<file path="config.mk">
export PLATFORM = ihp-sg13g2
export DESIGN_NAME = msk_sbox_col_seq
export DESIGN_NICKNAME = d
export VERILOG_FILES = /design/src/rtl/msk_sbox_col_seq.sv
export SDC_FILE = /design/constraint.sdc
export NUM_CORES = 1
export LEC_CHECK = 0
export BUFFER_PORTS_ARGS = -buffer_cell sg13g2_buf_2
export CAP_MARGIN = 20
export CORE_ASPECT_RATIO = 1.4
export CORE_MARGIN = 17
export CORE_UTILIZATION = 55
export DETAILED_ROUTE_END_ITERATION = 10
export PLACE_DENSITY = 0.87
export SKIP_LAST_GASP = 1
export SLEW_MARGIN = 10
export SYNTH_ARGS = -nofsm -noshare
export SYNTH_HDL_FRONTEND = slang
export SYNTH_SLANG_ARGS = --single-unit
export TNS_END_PERCENT = 20
</file>
<file path="constraint.sdc">
create_clock -name clk -period 1 [get_ports clk]
set_input_delay 0.1 -clock clk [delete_from_list [all_inputs] [get_ports clk]]
set_output_delay 0.1 -clock clk [all_outputs]
set_load 0.1 [all_outputs]
</file>
<file path="src/rtl/msk_sbox_col_seq.sv">
// ----------------------------------------------------------------------------
// msk_sbox_col_seq
//   Pushes one masked column of NBYTES bytes through a single shared masked
//   S-box datapath of fixed latency SBOX_LAT. A byte is issued only in a cycle
//   with fresh randomness. Each issued byte carries a tag {valid, idx} through
//   a SBOX_LAT-deep shift register. When the tag leaves that register, the
//   datapath result is written into output slot idx.
//
// Ports
//   clk, rst           clock, synchronous active-high reset
//   in_valid/in_ready  column input handshake; in_inverse sampled at accept
//   in_data            masked column, byte k at [8*d*k +: 8*d]
//   sbox_in/_valid     byte to datapath (all zero when not valid)
//   sbox_inverse       inverse select for the datapath muxes
//   sbox_out           datapath result, SBOX_LAT cycles after sbox_in
//   rnd_valid          PRNG has fresh randomness for this cycle
//   rnd_ready          randomness consumed this cycle
//   out_valid/ready    column output handshake, out_data same layout as in_data
//   rnd_err            sticky: live data advanced without fresh randomness
// ----------------------------------------------------------------------------
module msk_sbox_col_seq #(
    parameter int d        = 2,
    parameter int SBOX_LAT = 4,
    parameter int NBYTES   = 4
) (
    input  logic                  clk,
    input  logic                  rst,
    input  logic                  in_valid,
    output logic                  in_ready,
    input  logic                  in_inverse,
    input  logic [8*d*NBYTES-1:0] in_data,
    output logic [8*d-1:0]        sbox_in,
    output logic                  sbox_in_valid,
    output logic                  sbox_inverse,
    input  logic [8*d-1:0]        sbox_out,
    input  logic                  rnd_valid,
    output logic                  rnd_ready,
    output logic                  out_valid,
    input  logic                  out_ready,
    output logic [8*d*NBYTES-1:0] out_data,
    output logic                  rnd_err
);

    localparam int BW   = 8 * d;
    localparam int CW   = BW * NBYTES;
    localparam int CNTW = (NBYTES > 1) ? $clog2(NBYTES) : 1;

    typedef enum logic [1:0] {
        ST_IDLE  = 2'd0,
        ST_ISSUE = 2'd1,
        ST_DRAIN = 2'd2,
        ST_OUT   = 2'd3
    } state_t;

    state_t          state_q, state_d;
    logic [CNTW-1:0] cnt_q, cnt_d;
    logic [CW-1:0]   col_q, col_d;
    logic            inv_q, inv_d;
    logic            in_ready_q, in_ready_d;
    logic            out_valid_q, out_valid_d;
    logic [CW-1:0]   out_data_q, out_data_d;
    logic            rnd_err_q, rnd_err_d;
    logic [SBOX_LAT-1:0] tag_v_q, tag_v_d;
    logic [CNTW-1:0] tag_idx_q [SBOX_LAT];
    logic [CNTW-1:0] tag_idx_d [SBOX_LAT];

    logic            issue_s;
    logic            up_busy_s;
    logic            capture_s;
    logic [BW-1:0]   sbox_in_s;

    // Issue decision and pipeline occupancy summary
    always_comb begin
        issue_s   = (state_q == ST_ISSUE) && rnd_valid;
        // Stages 0..SBOX_LAT-2 still hold data inside the datapath and need masks
        up_busy_s = 1'b0;
        for (int i = 0; i < SBOX_LAT - 1; i++) begin
            up_busy_s = up_busy_s | tag_v_q[i];
        end
        capture_s = tag_v_q[SBOX_LAT-1];
        if (issue_s) begin
            sbox_in_s = col_q[BW*int'(cnt_q) +: BW];
        end else begin
            sbox_in_s = {BW{1'b0}};
        end
    end

    // Tag shift register mirroring the datapath pipeline
    always_comb begin
        tag_v_d[0]   = issue_s;
        tag_idx_d[0] = cnt_q;
        for (int i = 1; i < SBOX_LAT; i++) begin
            tag_v_d[i]   = tag_v_q[i-1];
            tag_idx_d[i] = tag_idx_q[i-1];
        end
    end

    // Result capture into the output slot named by the exiting tag
    always_comb begin
        out_data_d = out_data_q;
        if (capture_s) begin
            out_data_d[BW*int'(tag_idx_q[SBOX_LAT-1]) +: BW] = sbox_out;
        end else begin
            out_data_d = out_data_q;
        end
    end

    // Starvation flag: live tags moved on in a cycle without fresh masks
    always_comb begin
        if ((|tag_v_q) && !rnd_valid) begin
            rnd_err_d = 1'b1;
        end else begin
            rnd_err_d = rnd_err_q;
        end
    end

    // Sequencer next-state and registered handshake outputs
    always_comb begin
        state_d     = state_q;
        cnt_d       = cnt_q;
        col_d       = col_q;
        inv_d       = inv_q;
        in_ready_d  = in_ready_q;
        out_valid_d = out_valid_q;
        case (state_q)
            ST_IDLE: begin
                if (in_valid && in_ready_q) begin
                    col_d      = in_data;
                    inv_d      = in_inverse;
                    cnt_d      = {CNTW{1'b0}};
                    in_ready_d = 1'b0;
                    state_d    = ST_ISSUE;
                end else begin
                    in_ready_d = 1'b1;
                end
            end
            ST_ISSUE: begin
                if (issue_s) begin
                    if (cnt_q == CNTW'(NBYTES - 1)) begin
                        cnt_d   = {CNTW{1'b0}};
                        state_d = ST_DRAIN;
                    end else begin
                        cnt_d = cnt_q + CNTW'(1);
                    end
                end else begin
                    cnt_d = cnt_q;
                end
            end
            ST_DRAIN: begin
                // Issue is over, so the last live tag leaving ends the column
                if (capture_s && !up_busy_s) begin
                    out_valid_d = 1'b1;
                    inv_d       = 1'b0;
                    state_d     = ST_OUT;
                end else begin
                    state_d = ST_DRAIN;
                end
            end
            ST_OUT: begin
                if (out_ready) begin
                    out_valid_d = 1'b0;
                    in_ready_d  = 1'b1;
                    state_d     = ST_IDLE;
                end else begin
                    state_d = ST_OUT;
                end
            end
            default: begin
                state_d     = ST_IDLE;
                cnt_d       = {CNTW{1'b0}};
                inv_d       = 1'b0;
                in_ready_d  = 1'b1;
                out_valid_d = 1'b0;
            end
        endcase
    end

    // State registers with synchronous reset
    always_ff @(posedge clk) begin
        if (rst) begin
            state_q     <= ST_IDLE;
            cnt_q       <= {CNTW{1'b0}};
            col_q       <= {CW{1'b0}};
            inv_q       <= 1'b0;
            in_ready_q  <= 1'b1;
            out_valid_q <= 1'b0;
            out_data_q  <= {CW{1'b0}};
            rnd_err_q   <= 1'b0;
            tag_v_q     <= {SBOX_LAT{1'b0}};
            for (int i = 0; i < SBOX_LAT; i++) begin
                tag_idx_q[i] <= {CNTW{1'b0}};
            end
        end else begin
            state_q     <= state_d;
            cnt_q       <= cnt_d;
            col_q       <= col_d;
            inv_q       <= inv_d;
            in_ready_q  <= in_ready_d;
            out_valid_q <= out_valid_d;
            out_data_q  <= out_data_d;
            rnd_err_q   <= rnd_err_d;
            tag_v_q     <= tag_v_d;
            for (int i = 0; i < SBOX_LAT; i++) begin
                tag_idx_q[i] <= tag_idx_d[i];
            end
        end
    end

    assign in_ready      = in_ready_q;
    assign sbox_in       = sbox_in_s;
    assign sbox_in_valid = issue_s;
    assign sbox_inverse  = inv_q;
    assign rnd_ready     = issue_s | up_busy_s;
    assign out_valid     = out_valid_q;
    assign out_data      = out_data_q;
    assign rnd_err       = rnd_err_q;

endmodule

</file>
### Word level (Yosys, flattened, before mapping)

Memories as Yosys holds them, arrays and structs flattened.
Index checks and enable logic that the tools add are counted.

* multiplexer cells: 28
* $mul: 0
* $lt $le $gt $ge: 0
* eq/ne operators: 9
* add/subtract/negate cells: 2
* shift operators: 3
* div/mod/pow operators: 0
* reduce and logical (&&, ||, !) cells: 18
* bitwise logic cells: 7

Operators by type and width (number)
* bitwise mux 64 bit: 1
* variable shift 16 x 33 -> 64 bit (first input constant): 1
* indexed part select 16 x 33 -> 64 bit: 1
* indexed part select 64 x 7 -> 16 bit: 1
* negator 6 -> 33 bit: 1
* 2-to-1 mux 2 bit: 11
* 2-to-1 mux 16 bit: 1
* AND reduction 3 bit: 4
* 2-to-1 mux 1 bit: 10
* != test 2 bit (second input constant): 4
* case mux 2 bit (4 select lines): 1
* nonzero test 2 bit: 4
* bitwise OR 1 bit: 7
* == test 2 bit (second input constant): 3
* case mux 1 bit (2 select lines): 3
* logical AND 1 bit: 4
* case mux 2 bit (2 select lines): 1
* AND reduction 2 bit: 2
* OR reduction 4 bit: 1
* adder 2 x 1 -> 2 bit (second input constant): 1
* == test 2 x 1 -> 1 bit (second input constant): 1
* logical NOT 1 bit: 2
* logical NOT 2 bit: 1
* != test 2 x 1 -> 1 bit (second input constant): 1

* logic and storage cells: 77
* latch bits: 0
* ROM bits: 0
* flip-flop bits (word level): 140
* output and inout bits: 86
* memories: 1
* input port bits: 86
* bits in writable memories: 8

Memory list
* tag_idx_q: words 4, bits a word 2, read ports 4, clocked after Yosys merged registers in 0, write ports 4, line 64 `logic [CNTW-1:0] tag_idx_q [SBOX_LAT];`

### Depth between registers and ports, before layout

Gate-level depths: netlist of run 1.

* depth after elaboration: 6
* depth in mapped cells: 7
* mapped depth without buffers: 5

### Worst setup path after synthesis of run 1

No wires, ideal clock.

* path type: reg-to-reg
* from: register in_ready_q (netlist: in_ready)
* to: register col_q[35]
* arrival time: 1.050 ns
* required time: 0.873 ns
* stages on the path, launching flop included: 7
* path buffers: 3
* setup slack: -0.177 ns
* period minus slack after synthesis: 1.177 ns
* setup time: 0.127 ns
* path through: dfrbpq_1 > and4_1 > buf_8 > buf_16 > buf_16 > nand2_2 > a21oi_2

* word-level cells in the longest chain between the ends: 2

RTL lines
* from (decl): line 59 `logic in_ready_q, in_ready_d;`
* from (signal assigned): line 198 `in_ready_q <= in_ready_d;`
* logical AND 1 bit: line 127 `if (in_valid && in_ready_q) begin`
* AND reduction 2 bit (no source line)
* to (signal assigned): line 183 `col_q <= {CW{1'b0}};`
* to (signal assigned): line 196 `col_q <= col_d;`
* to (decl): line 57 `logic [CW-1:0] col_q, col_d;`

Every way passes these cells.
A chain may end at the register's enable or synchronous reset.

### Worst setup path in the final report of run 1

* from: register state_q[1]
* to: output port sbox_in[2]

* word-level cells in the longest chain between the ends: 3

RTL lines
* from (decl): line 55 `state_t state_q, state_d;`
* from (signal assigned): line 194 `state_q <= state_d;`
* == test 2 x 1 -> 1 bit: line 74 `issue_s = (state_q == ST_ISSUE) && rnd_valid;`
* logical AND 1 bit: line 74
* 2-to-1 mux 16 bit: line 81 `if (issue_s) begin`
* to (decl): line 32 `output logic [8*d-1:0] sbox_in,`

Every way passes these cells.

==> impl_results.html, run 1 <==
<table>
<tr><th>Metric</th><th>Value</th></tr>
<tr><th colspan="2">Pwr</th></tr>
<tr><td>LEAKAGE</td><td>approximately 440 nW</td></tr>
<tr><td>Pwr/cell area</td><td>between 800 and 900 nW/um^2</td></tr>
<tr><td>Maximum vdd ir drop</td><td>about 0.023 V</td></tr>
<tr><th colspan="2">CTS</th></tr>
<tr><td>Worst-skew pair later-pin latency</td><td>0.38 ns</td></tr>
<tr><td>TritonCTS buffer count</td><td>49</td></tr>
<tr><td>H-tree Lvls</td><td>5</td></tr>
<tr><td>CTS clock-pin slew for the worst setup and hold paths</td><td>0.03 ns</td></tr>
<tr><td>Root buffer cell</td><td>buf_8</td></tr>
<tr><td>Buffer levels on the longest clock path</td><td>3</td></tr>
<tr><td>Clock tree from TritonCTS</td><td>built</td></tr>
<tr><td>Clock sink count</td><td>148</td></tr>
<tr><th colspan="2">Place</th></tr>
<tr><td>I/O Buffers</td><td>171</td></tr>
<tr><td>Weighted congestion reported at the end of routability-driven placement</td><td>0.536</td></tr>
<tr><td>DPL Wire Length</td><td>21000 um</td></tr>
<tr><td>Post-Place Cell Area</td><td>16300 um^2</td></tr>
<tr><td>Worst setup slack before clock tree synthesis</td><td>-0.0151 ns</td></tr>
<tr><th colspan="2">Synthesis</th></tr>
<tr><td>Cells after Synth</td><td>681</td></tr>
<tr><td>Top cell type's share of synthesized area</td><td>56.1%</td></tr>
<tr><td>Yosys top cell by area</td><td>dfrbpq_1</td></tr>
<tr><td>Synth warn</td><td>1</td></tr>
<tr><td>Sequential cell area fraction in the yosys report</td><td>56.1%</td></tr>
<tr><td>Flip-flop and latch count after synthesis</td><td>148</td></tr>
<tr><td>Most used standard cells in the synthesized netlist</td><td>211 x nand2_1, 148 x dfrbpq_1, 100 x a21oi_1</td></tr>
<tr><td>Cell with the most instances after synthesis</td><td>nand2_1</td></tr>
<tr><td>Mean cell area of the mapped netlist</td><td>around 19 um^2</td></tr>
<tr><td>Unique cell type count in the Yosys netlist</td><td>29</td></tr>
<tr><td>Leading post-synthesis cells by cell area</td><td>dfrbpq_1 56%, nand2_1 12%, a21oi_1 7.0%</td></tr>
<tr><td>Cell Area, Synth</td><td>12900 um^2</td></tr>
<tr><td>Most used flip-flop cell after synthesis</td><td>dfrbpq_1</td></tr>
<tr><th colspan="2">Route</th></tr>
<tr><td>Final routed DRC violation total</td><td>0</td></tr>
<tr><td>Vias</td><td>7538</td></tr>
<tr><td>WL/cell</td><td>35.1 um</td></tr>
<tr><td>Pre-Repair DR Iteration Count</td><td>4</td></tr>
<tr><td>Via density per instance</td><td>6.32</td></tr>
<tr><td>Routed wire length</td><td>41900 um</td></tr>
<tr><td>DR iter-0 viols</td><td>799</td></tr>
<tr><td>Routed wl Metal3</td><td>between 15000 and 20000 um</td></tr>
<tr><td>Routed length on Metal2</td><td>21200 um</td></tr>
<tr><td>Final antenna-violating net count</td><td>0</td></tr>
<tr><td>Metal4 wirelength from detailed routing</td><td>5230 um</td></tr>
<tr><th colspan="2">Timing</th></tr>
<tr><td>Worst slew margin</td><td>90.4%</td></tr>
<tr><td>Clock period minus final worst setup slack</td><td>1.38 ns</td></tr>
<tr><td>Total negative setup slack</td><td>-9.18 ns</td></tr>
<tr><td>Pins over their slew limit</td><td>0</td></tr>
<tr><td>Setup violators final</td><td>82</td></tr>
<tr><td>Post-route setup slack</td><td>-0.378 ns</td></tr>
<tr><td>Fraction of the cycle the final worst path needs</td><td>138%</td></tr>
<tr><td>Final hold violation count</td><td>0</td></tr>
<tr><td>Fmax</td><td>about 730 MHz</td></tr>
<tr><td>Final clock skew</td><td>0.0266 ns</td></tr>
<tr><td>Unrepaired setup endpoints after global routing</td><td>true</td></tr>
<tr><td>Final Hold Slack</td><td>0.0193 ns</td></tr>
<tr><td>Actual transition at the worst max-transition pin</td><td>approximately 0.24 ns</td></tr>
<tr><td>Pins over their fanout limit</td><td>1</td></tr>
<tr><th colspan="2">Finish</th></tr>
<tr><td>Count of antenna diodes in the layout</td><td>0</td></tr>
<tr><td>Area overhead of the layout relative to synthesis</td><td>51.9%</td></tr>
<tr><td>FF/Latch Area</td><td>7260 um^2</td></tr>
<tr><td>Count of filler cells inserted in the layout</td><td>616</td></tr>
<tr><td>Number of nets in the layout</td><td>1269</td></tr>
<tr><td>Final design area excluding fillers</td><td>19600 um^2</td></tr>
<tr><td>Footprint of the multi-input gates</td><td>4760 um^2</td></tr>
<tr><td>Final core utilization</td><td>85.6%</td></tr>
<tr><td>Proportion of layout cells with a drive suffix above 1</td><td>between 30% and 40%</td></tr>
<tr><th colspan="2">Worst setup path</th></tr>
<tr><td>CP Class</td><td>flip-flop to primary output</td></tr>
<tr><td>Worst reg-to-reg path cell count</td><td>8</td></tr>
<tr><td>R2R setup slack</td><td>-0.12 ns</td></tr>
<tr><td>Worst setup startpoint</td><td>state_q[1]</td></tr>
<tr><td>FF-to-FF End</td><td>col_q[3]</td></tr>
<tr><td>Kind of launch point of the worst setup path</td><td>flip-flop</td></tr>
<tr><td>Beginning of the worst register-to-register path</td><td>state_q[1]</td></tr>
<tr><td>Required time of the critical path</td><td>around 0.9 ns</td></tr>
<tr><td>Data arrival time of the critical path</td><td>about 1.3 ns</td></tr>
<tr><td>Worst-path fanout max</td><td>8</td></tr>
<tr><td>Worst setup endpoint</td><td>sbox_in[2]</td></tr>
<tr><td>CP Capture Type</td><td>primary output</td></tr>
<tr><th colspan="2">GRT</th></tr>
<tr><td>Grt ovf</td><td>0</td></tr>
<tr><td>Tot GR Track Use</td><td>14.5%</td></tr>
<tr><td>Number of global-route vias before repair</td><td>just over 7000</td></tr>
<tr><td>Initial antenna violation count</td><td>0</td></tr>
<tr><td>Largest net degree at the start of global routing</td><td>17</td></tr>
<tr><td>First-pass GRT wire length</td><td>55900 um</td></tr>
<tr><th colspan="2">Flow run</th></tr>
<tr><td>Total of max-cap violations</td><td>0</td></tr>
<tr><th colspan="2">Min path</th></tr>
<tr><td>Min-Delay Path Class</td><td>input pin to flip-flop</td></tr>
<tr><th colspan="2">Floorplan</th></tr>
<tr><td>Row Count</td><td>between 40 and 50</td></tr>
<tr><td>Die outline area</td><td>35200 um^2</td></tr>
<tr><td>Count of pins on the block boundary</td><td>172</td></tr>
<tr><td>Die boundary height</td><td>between 200 and 250 um</td></tr>
<tr><td>Tap cell count</td><td>0</td></tr>
<tr><td>Initial standard-cell utilization of the core</td><td>about 56%</td></tr>
<tr><td>Core ar.</td><td>approximately 23000 um^2</td></tr>
<tr><td>Die X-Extent</td><td>164 um</td></tr>
<tr><th colspan="2">Outcome</th></tr>
<tr><td>Failing checks</td><td>max-fanout violations, negative setup slack</td></tr>
<tr><td>Outcome</td><td>complete, but fails checks</td></tr>
</table>
flip-flops by register name, indices dropped and copies added (netlist names):
| name | flops |
|---|---|
| col_q | 64 |
| out_data | 64 |
| tag_idx_q | 8 |
| tag_v_q | 4 |
| cnt_q | 2 |
| state_q | 2 |
| in_ready | 1 |
| out_valid | 1 |
| rnd_err | 1 |
| sbox_inverse | 1 |
metrics by stage:
step	instances	power, mW
after global placement	1034	9.40
after floorplan	828	9.07
after global routing	1193	17.3
after CTS	1183	16.5
final	1193	16.9
after detailed placement	1034	9.42
final cells by class:
class,instances,share of cell area [%]
Multi-Input combinational cell,471,24.2
Tie cell,148,5.47
Timing Repair Buffer,359,25.1
Sequential cell,148,37.0
Inverter,6,0.231
Clock buffer,49,7.66
Clock inverter,12,0.333
kinds of logic (layout without fill, tap and decap cells):
group                  count (synthesis)  in the layout  synth area share (%)
and+or+nand+nor                      314            314                  20.0
other                                  1            148                0.0561
buffers and inverters                 61            426                  7.59
AOI/OAI and AO/OA                    141            141                  11.5
muxes                                 16             16                  4.72
DFF                                  148            148                  56.1
how the worst min path moves through the flow:
stage                    startpoint               to  depth (start not counted)
global placement    tag_idx_q[0][0]  tag_idx_q[1][0]                          1
floorplan                 rnd_valid          rnd_err                          1
finish                    out_ready       state_q[1]                          4
detailed placement  tag_idx_q[2][0]  tag_idx_q[3][0]                          1
CTS                       rnd_valid       state_q[1]                          4
global route              out_ready       state_q[1]                          4
repair_timing:
action / 4_1_cts / 5_1_grt
endpoints found under the hold margin: 129 / 0
gates resized for setup: 28 / 39
hold buffers: 83 / 0
setup buffers: 5 / 11
endpoints found under the setup margin: 32 / 118
pin swaps: 4 / 5
power by group:
part | switching [mW] | total, mW | internal [mW]
combinational | 0.780 | 1.51 | 0.733
sequential | 0.0961 | 8.35 | 8.26
clock | 2.30 | 7.08 | 4.78
placed cells by master, fill, tap and decap left out:
master	Yosys	layout
nand2_1	211	206
buf_2	11	171
tiehi	1	148
dfrbpq_1	148	143
a21oi_1	100	96
dlygate4sd3_1	0	83
buf_8	15	58
nand2_2	52	57
buf_1	16	51
a21oi_2	37	41
buf_16	6	37
mux4_1	16	16
and2_2	0	16
inv_1	5	15
nor2b_1	13	13
buf_4	7	8
nand3_1	5	5
dfrbpq_2	0	5
nor2b_2	3	3
or2_1	3	3
inv_4	1	2
nand2b_1	2	2
nor2_1	2	2
nand4_1	2	2
o21ai_1	2	2
nor3_2	1	1
and2_1	17	1
inv_2	0	1
and4_1	1	1
a22oi_1	1	1
and3_1	1	1
a221oi_1	1	1
nor2_2	1	1
metal layers:
| metal | vias to the layer above | part of all wire [%] | GRT usage [%] |
|---|---|---|---|
| Metal2 | 3666 | 51 | 40.5 |
| Metal3 | 616 | 37 | 18.6 |
| Metal1 | 3252 | - | - |
| Metal5 | - | 0.041 | 0 |
| Metal4 | 4 | 12 | 1.34 |
critical path: stages, from the launching register on:
cell and delay [ns]:
dfrbpq_1 0.17, buf_2 0.08, nor2b_2 0.10, nand2_2 0.11, inv_4 0.09, buf_16 0.10
and2_2 0.13, buf_16 0.10
Note: power is estimated with default switching activity, not from simulation.
==> run 2, diff against run 1 <==
--- a/config.mk
+++ b/config.mk
@@ -7,2 +7,3 @@
 export LEC_CHECK = 0
+export ABC_CLOCK_PERIOD_IN_PS = 1000
 export BUFFER_PORTS_ARGS = -buffer_cell sg13g2_buf_2
@@ -12,2 +13,3 @@
 export CORE_UTILIZATION = 55
+export CTS_CLUSTER_DIAMETER = 120
 export DETAILED_ROUTE_END_ITERATION = 10
==> constraint.sdc (replaced) <==
create_clock -name clk -period 1 [get_ports clk]
set_input_delay 0.05 -clock clk [delete_from_list [all_inputs] [get_ports clk]]
set_output_delay 0.05 -clock clk [all_outputs]
set_load 0.1 [all_outputs]
==> run 2 against run 1 <==
Effect of this change:
- the flow still finishes with violations (max-fanout violations, negative setup slack)
- register-to-register slack worse by 0.05 ns
- die area unchanged
- routed wire length down 1.1%
- clock skew down 0.018 ns
- global-route usage up 0.49 points
- final cell count up 0.67%
- clock power about the same
- flip-flop and latch count unchanged
- clock-buffer cell count unchanged
- via count down 0.52%
- design area down 0.55%
- highest routed layer unchanged
==> impl_results.html, run 2 (synthesis gave the netlist of run 1 again) <==
<table>
<tr><th>Metric</th><th>Value</th></tr>
<tr><th colspan="2">Place</th></tr>
<tr><td>I/O Buffers</td><td>171</td></tr>
<tr><td>Post-Place Cell Area</td><td>16100 um^2</td></tr>
<tr><td>Weighted congestion reported at the end of routability-driven placement</td><td>between 0.5 and 0.6</td></tr>
<tr><td>DPL Wire Length</td><td>21200 um</td></tr>
<tr><td>Number of instances in the placed design</td><td>between 1000 and 1500</td></tr>
<tr><th colspan="2">Floorplan</th></tr>
<tr><td>Count of pins on the block boundary</td><td>around 170</td></tr>
<tr><td>Die boundary height</td><td>215 um</td></tr>
<tr><td>Die outline area</td><td>35200 um^2</td></tr>
<tr><td>Die X-Extent</td><td>164 um</td></tr>
<tr><td>Tap cell count</td><td>0</td></tr>
<tr><td>Core ar.</td><td>22900 um^2</td></tr>
<tr><td>Initial standard-cell utilization of the core</td><td>a little under three fifths</td></tr>
<tr><td>Row Count</td><td>47</td></tr>
<tr><th colspan="2">Finish</th></tr>
<tr><td>Final design area excluding fillers</td><td>19500 um^2</td></tr>
<tr><td>Area overhead of the layout relative to synthesis</td><td>51.1%</td></tr>
<tr><td>Count of antenna diodes in the layout</td><td>0</td></tr>
<tr><td>Final core utilization</td><td>85.1%</td></tr>
<tr><td>Non-filler instance count after layout</td><td>1201</td></tr>
<tr><td>Number of nets in the layout</td><td>1277</td></tr>
<tr><td>Most common cell after layout, fill and taps aside</td><td>nand2_1</td></tr>
<tr><td>Proportion of layout cells with a drive suffix above 1</td><td>32.8%</td></tr>
<tr><td>Most frequent cells in the layout</td><td>207 x nand2_1, 175 x buf_2, 148 x tiehi</td></tr>
<tr><th colspan="2">Route</th></tr>
<tr><td>Pre-Repair DR Iteration Count</td><td>7</td></tr>
<tr><td>WL/cell</td><td>about 34 um</td></tr>
<tr><td>Final antenna-violating net count</td><td>0</td></tr>
<tr><td>Metal4 wirelength from detailed routing</td><td>slightly above 5000 um</td></tr>
<tr><td>Vias</td><td>7499</td></tr>
<tr><td>Final routed DRC violation total</td><td>0</td></tr>
<tr><td>DR iter-0 viols</td><td>772</td></tr>
<tr><td>Routed length on Metal2</td><td>roughly 21000 um</td></tr>
<tr><td>Via density per instance</td><td>6.24</td></tr>
<tr><td>Max Used Layer</td><td>Metal5</td></tr>
<tr><td>Routed wire length</td><td>41400 um</td></tr>
<tr><td>Routed wl Metal3</td><td>15300 um</td></tr>
<tr><th colspan="2">Worst setup path</th></tr>
<tr><td>Largest stage delay, worst path</td><td>0.25 ns</td></tr>
<tr><td>Critical Path Slowest Stage Cell</td><td>mux4_1</td></tr>
<tr><td>Logic depth of the worst setup path including buffers</td><td>5</td></tr>
<tr><td>Data arrival time of the critical path</td><td>between 1 and 1.5 ns</td></tr>
<tr><td>Critical Path, Cell by Cell</td><td>buf_16 &gt; buf_16 &gt; mux4_1 &gt; and2_2 &gt; buf_16</td></tr>
<tr><td>CP Capture Type</td><td>primary output</td></tr>
<tr><td>Worst reg-to-reg path cell count</td><td>7</td></tr>
<tr><td>Worst-path fanout max</td><td>8</td></tr>
<tr><td>Family with the most delay on the worst path</td><td>buffers and inverters</td></tr>
<tr><td>Critical path buffer and inverter count</td><td>3</td></tr>
<tr><td>Kind of launch point of the worst setup path</td><td>flip-flop</td></tr>
<tr><td>Most Frequent Cell on Critical Path</td><td>buf_16</td></tr>
<tr><td>CP Class</td><td>flip-flop to primary output</td></tr>
<tr><td>Required time of the critical path</td><td>around 0.95 ns</td></tr>
<tr><td>R2R setup slack</td><td>-0.17 ns</td></tr>
<tr><th colspan="2">Timing</th></tr>
<tr><td>Post-route setup slack</td><td>-0.277 ns</td></tr>
<tr><td>Pins over their fanout limit</td><td>1</td></tr>
<tr><td>Fraction of the cycle the final worst path needs</td><td>128%</td></tr>
<tr><td>Pins over their slew limit</td><td>0</td></tr>
<tr><td>Final clock skew</td><td>0.00868 ns</td></tr>
<tr><td>Clock period minus final worst setup slack</td><td>1.28 ns</td></tr>
<tr><td>Unrepaired setup endpoints after global routing</td><td>true</td></tr>
<tr><td>Fmax</td><td>roughly 780 MHz</td></tr>
<tr><td>Worst slew margin</td><td>90.7%</td></tr>
<tr><td>Setup violators final</td><td>88</td></tr>
<tr><td>Final hold violation count</td><td>0</td></tr>
<tr><td>Actual transition at the worst max-transition pin</td><td>0.233 ns</td></tr>
<tr><th colspan="2">CTS</th></tr>
<tr><td>Buffer levels on the longest clock path</td><td>3</td></tr>
<tr><td>TritonCTS buffer count</td><td>49</td></tr>
<tr><td>Clock tree from TritonCTS</td><td>built</td></tr>
<tr><td>CTS clock-pin slew for the worst setup and hold paths</td><td>0.03 ns</td></tr>
<tr><td>H-tree Lvls</td><td>5</td></tr>
<tr><td>Clock sink count</td><td>148</td></tr>
<tr><td>Worst-skew pair later-pin latency</td><td>0.37 ns</td></tr>
<tr><td>Root buffer cell</td><td>buf_8</td></tr>
<tr><th colspan="2">Pwr</th></tr>
<tr><td>Total power</td><td>between 15 and 20 mW</td></tr>
<tr><td>Maximum vdd ir drop</td><td>around 0.03 V</td></tr>
<tr><td>Pwr/cell area</td><td>865 nW/um^2</td></tr>
<tr><td>LEAKAGE</td><td>441 nW</td></tr>
<tr><th colspan="2">GRT</th></tr>
<tr><td>Initial antenna violation count</td><td>0</td></tr>
<tr><td>Number of global-route vias before repair</td><td>a little over 7000</td></tr>
<tr><td>Grt ovf</td><td>0</td></tr>
<tr><td>First-pass GRT wire length</td><td>~57000 um</td></tr>
<tr><td>Largest net degree at the start of global routing</td><td>17</td></tr>
<tr><td>Tot GR Track Use</td><td>14.9%</td></tr>
<tr><th colspan="2">Min path</th></tr>
<tr><td>Min-Delay Path Class</td><td>input pin to flip-flop</td></tr>
<tr><td>Count of cells along the worst hold path</td><td>4</td></tr>
<tr><th colspan="2">Outcome</th></tr>
<tr><td>Failing checks</td><td>max-fanout violations, negative setup slack</td></tr>
<tr><td>Outcome</td><td>complete, but fails checks</td></tr>
<tr><th colspan="2">Flow run</th></tr>
<tr><td>Total of max-cap violations</td><td>0</td></tr>
</table>
==> run 2: cell types whose count changed in the layout (fill, tap and decap cells not counted), moves of 4 or more <==
cell	previous run	this run
buf_4	8	12
buf_8	58	46
buf_1	51	62
buf_2	171	175
==> run 2: path summary, 6_finish.rpt <==
| check | startpoint | end |
|---|---|---|
| max | cnt_q[0] | sbox_in[9] |
| min | rnd_valid | state_q[0] |
| max reg2reg | state_q[1] | col_q[62] |
| min reg2reg | tag_idx_q[1][1] | tag_idx_q[2][1] |
==> run 2: where the power goes <==
group	switching (mW)	total, mW	internal (mW)
registers	0.0971	8.35	8.26
logic	0.771	1.47	0.698
clock network	2.30	7.08	4.78
==> run 2: final cells by class <==
cell class,instances,area [um^2]
clock inverters,12,65.3
clock buffers,49,1500
inverters,6,41.7
flip-flops and latches,148,7260
multi-input cells,471,4750
fillers,622,3410
tie cells,148,1070
repair buffers,367,4840
==> run 2: what timing repair did <==
item                                    in CTS  in global routing
gates resized for setup                     24                 29
setup buffers                               14                 13
endpoints found under the setup margin      90                119
hold endpoints to repair                   131                  0
hold buffers                                84                  0
pin swaps                                    8                  7
==> run 2: routing by layer <==
layer	track usage [%]	vias up
Metal1	-	3259
Metal2	41.1	3630
Metal3	19.2	603
Metal4	2.26	7
Metal5	0	-
==> run 2: worst register-to-register path, stage delays in order (launching register included) <==
cell      delay, ns
dfrbpq_1       0.17
buf_2          0.08
inv_2          0.04
and4_2         0.18
buf_8          0.10
buf_1          0.16
nand2_1        0.13
a21oi_1        0.16
==> run 2: through the flow <==
step / setup slack, ns / hold WS [ns] / TNS (ns)
detailed placement: -0.0793 / 0.221 / -1.80
CTS: -0.260 / 0.0430 / -9.40
floorplan: -0.0225 / 0.138 / -0.202
global route: -0.351 / 0.0601 / -12.90
global placement: -0.0259 / 0.220 / -0.134
finish: -0.277 / 0.0712 / -7.80
==> run 3, diff against run 2 <==
Settings changed: CTS_BUF_LIST from default to sg13g2_buf_4, MAX_ROUTING_LAYER from default to Metal4.
==> run 3 against run 2 <==
Effect of this change:
- the run ends with negative hold slack, max-fanout violations, negative setup slack unresolved
- die area did not move
- via count fell by 3.4%
- clock-buffer cell count did not move
- first-iteration DRC count fell by 20%
==> impl_results.html, run 3 (synthesis gave the netlist of run 1 again) <==
<table>
<tr><th>Metric</th><th>Value</th></tr>
<tr><th colspan="2">CTS</th></tr>
<tr><td>H-tree Lvls</td><td>5</td></tr>
<tr><td>Root buffer cell</td><td>buf_4</td></tr>
<tr><td>Buffer levels on the longest clock path</td><td>3</td></tr>
<tr><td>TritonCTS buffer count</td><td>49</td></tr>
<tr><td>CTS hold repair buffers</td><td>84</td></tr>
<tr><td>Worst-skew pair later-pin latency</td><td>0.40 ns</td></tr>
<tr><td>Clock sink count</td><td>148</td></tr>
<tr><td>CTS clock-pin slew for the worst setup and hold paths</td><td>0.04 ns</td></tr>
<tr><td>Clock tree from TritonCTS</td><td>built</td></tr>
<tr><th colspan="2">Timing</th></tr>
<tr><td>Unrepaired setup endpoints after global routing</td><td>true</td></tr>
<tr><td>Fmax</td><td>778 MHz</td></tr>
<tr><td>Pins over their fanout limit</td><td>1</td></tr>
<tr><td>Post-route setup slack</td><td>-0.285 ns</td></tr>
<tr><td>Total negative setup slack</td><td>-8.62 ns</td></tr>
<tr><td>Final Hold Slack</td><td>-0.0358 ns</td></tr>
<tr><td>Setup violators final</td><td>85</td></tr>
<tr><td>Fraction of the cycle the final worst path needs</td><td>128%</td></tr>
<tr><td>Pins over their slew limit</td><td>0</td></tr>
<tr><td>Actual transition at the worst max-transition pin</td><td>roughly 0.24 ns</td></tr>
<tr><td>Worst slew margin</td><td>between 90 and 100%</td></tr>
<tr><td>Final clock skew</td><td>0.0141 ns</td></tr>
<tr><td>Final hold violation count</td><td>1</td></tr>
<tr><td>Clock period minus final worst setup slack</td><td>between 1 and 1.5 ns</td></tr>
<tr><th colspan="2">Finish</th></tr>
<tr><td>Most frequent cells in the layout</td><td>204 x nand2_1, 177 x buf_2, 148 x tiehi</td></tr>
<tr><td>Number of nets in the layout</td><td>1270</td></tr>
<tr><td>Count of antenna diodes in the layout</td><td>0</td></tr>
<tr><td>Area overhead of the layout relative to synthesis</td><td>44.8%</td></tr>
<tr><td>Non-filler instance count after layout</td><td>1194</td></tr>
<tr><td>FF/Latch Area</td><td>~7300 um^2</td></tr>
<tr><td>Final core utilization</td><td>81.6%</td></tr>
<tr><td>Most common cell after layout, fill and taps aside</td><td>nand2_1</td></tr>
<tr><td>Footprint of the multi-input gates</td><td>4760 um^2</td></tr>
<tr><td>Count of filler cells inserted in the layout</td><td>740</td></tr>
<tr><td>Proportion of layout cells with a drive suffix above 1</td><td>33.5%</td></tr>
<tr><th colspan="2">Floorplan</th></tr>
<tr><td>Die X-Extent</td><td>roughly 160 um</td></tr>
<tr><td>Initial standard-cell utilization of the core</td><td>56.3%</td></tr>
<tr><td>Die outline area</td><td>35200 um^2</td></tr>
<tr><td>Core ar.</td><td>22900 um^2</td></tr>
<tr><td>Count of pins on the block boundary</td><td>172</td></tr>
<tr><td>Tap cell count</td><td>0</td></tr>
<tr><td>Die boundary height</td><td>215 um</td></tr>
<tr><td>Row Count</td><td>47</td></tr>
<tr><th colspan="2">Worst setup path</th></tr>
<tr><td>CP Capture Type</td><td>primary output</td></tr>
<tr><td>Largest stage delay, worst path</td><td>0.19 ns</td></tr>
<tr><td>CP Class</td><td>flip-flop to primary output</td></tr>
<tr><td>Critical Path, Cell by Cell</td><td>buf_2 &gt; nor2b_2 &gt; nand2_2 &gt; inv_4 &gt; buf_8 &gt; and2_2 &gt; buf_16</td></tr>
<tr><td>Critical path buffer and inverter count</td><td>4</td></tr>
<tr><td>Data arrival time of the critical path</td><td>1.23 ns</td></tr>
<tr><td>Critical Path Slowest Stage Cell</td><td>dfrbpq_1</td></tr>
<tr><td>Worst-path fanout max</td><td>7</td></tr>
<tr><td>Kind of launch point of the worst setup path</td><td>flip-flop</td></tr>
<tr><td>Family with the most delay on the worst path</td><td>buffers and inverters</td></tr>
<tr><td>Required time of the critical path</td><td>0.95 ns</td></tr>
<tr><th colspan="2">Route</th></tr>
<tr><td>Vias</td><td>7241</td></tr>
<tr><td>WL/cell</td><td>31.9 um</td></tr>
<tr><td>DR iter-0 viols</td><td>620</td></tr>
<tr><td>Final antenna-violating net count</td><td>0</td></tr>
<tr><td>Via density per instance</td><td>6.06</td></tr>
<tr><td>Routed wire length</td><td>38100 um</td></tr>
<tr><td>Final routed DRC violation total</td><td>0</td></tr>
<tr><td>Pre-Repair DR Iteration Count</td><td>5</td></tr>
<tr><th colspan="2">GRT</th></tr>
<tr><td>Number of global-route vias before repair</td><td>7040</td></tr>
<tr><td>Grt ovf</td><td>0</td></tr>
<tr><td>First-pass GRT wire length</td><td>53600 um</td></tr>
<tr><td>Tot GR Track Use</td><td>18.9%</td></tr>
<tr><td>Initial antenna violation count</td><td>0</td></tr>
<tr><td>Largest net degree at the start of global routing</td><td>17</td></tr>
<tr><th colspan="2">Pwr</th></tr>
<tr><td>Total power</td><td>13.3 mW</td></tr>
<tr><td>Maximum vdd ir drop</td><td>0.0107 V</td></tr>
<tr><td>Pwr/cell area</td><td>709 nW/um^2</td></tr>
<tr><td>LEAKAGE</td><td>454 nW</td></tr>
<tr><th colspan="2">Min path</th></tr>
<tr><td>Min-Delay Path Class</td><td>input pin to flip-flop</td></tr>
<tr><th colspan="2">Place</th></tr>
<tr><td>Number of instances in the placed design</td><td>1029</td></tr>
<tr><td>DPL Wire Length</td><td>21200 um</td></tr>
<tr><td>I/O Buffers</td><td>171</td></tr>
<tr><td>Weighted congestion reported at the end of routability-driven placement</td><td>around 0.67</td></tr>
<tr><td>Worst setup slack before clock tree synthesis</td><td>-0.0793 ns</td></tr>
<tr><th colspan="2">Outcome</th></tr>
<tr><td>Outcome</td><td>complete, but fails checks</td></tr>
<tr><td>Failing checks</td><td>negative hold slack, max-fanout violations, negative setup slack</td></tr>
<tr><th colspan="2">Flow run</th></tr>
<tr><td>Total of max-cap violations</td><td>0</td></tr>
</table>
[run 3: cell types whose count changed in the layout (fill, tap and decap cells not counted), moves of 2 or more]
| cell | change |
|---|---|
| buf_2 | +2 |
| nand2_2 | +3 |
| buf_1 | -8 |
| buf_16 | -16 |
| buf_4 | +47 |
| buf_8 | -32 |
| nand2_1 | -3 |
[run 3: layout make-up]
type / instances / share of cell area, %
clock buffer: 49 / 3.80
inverter: 6 / 0.242
clock inverter: 12 / 0.349
timing repair buffer: 360 / 25.6
sequential: 148 / 38.8
multi-input combinational: 471 / 25.5
tie: 148 / 5.74
[run 3: worst min-delay path, cell delays in order]
cell and delay (ns):
buf_2 0.07, nand2_2 0.05, buf_2 0.10, nor2_1 0.04
[run 3: timing repair]
item | in CTS | in global routing
pin swaps | 8 | 4
endpoints found under the hold margin | 135 | 1
setup buffers | 10 | 12
gates resized for setup | 27 | 39
setup endpoints to repair | 86 | 119
[run 3: path summary, 6_finish.rpt]
check | slack [ns] | to | from | depth (start not counted)
max | -0.28 | sbox_in[11] | state_q[1] | 7
min | -0.04 | tag_v_q[0] | rnd_valid | 4
max reg2reg | -0.17 | col_q[55] | state_q[0] | 7
min reg2reg | 0.27 | tag_idx_q[2][1] | tag_idx_q[1][1] | 1
[run 3: stage by stage]
step           instance area [um^2]  hold slack, ns
2_1_floorplan                 14000           0.138
3_3_place_gp                  16100           0.220
3_5_place_dp                  16100           0.221
4_1_cts                       18400        -0.00618
5_1_grt                       18700         -0.0506
6_report                      18700         -0.0358
[run 3: power by group]
part           switching [mW]  internal [mW]
Combinational           0.755          0.703
Sequential             0.0923           8.23
Clock                    1.67           1.83
Total                    2.51           10.8
[run 3: metal layers]
metal	up-vias	track usage (%)	wire length, um
Metal2	3423	37.4	19300
Metal4	0	1.81	4550
Metal3	580	17.8	14300
Metal1	3238	-	-
Metal5	-	-	0
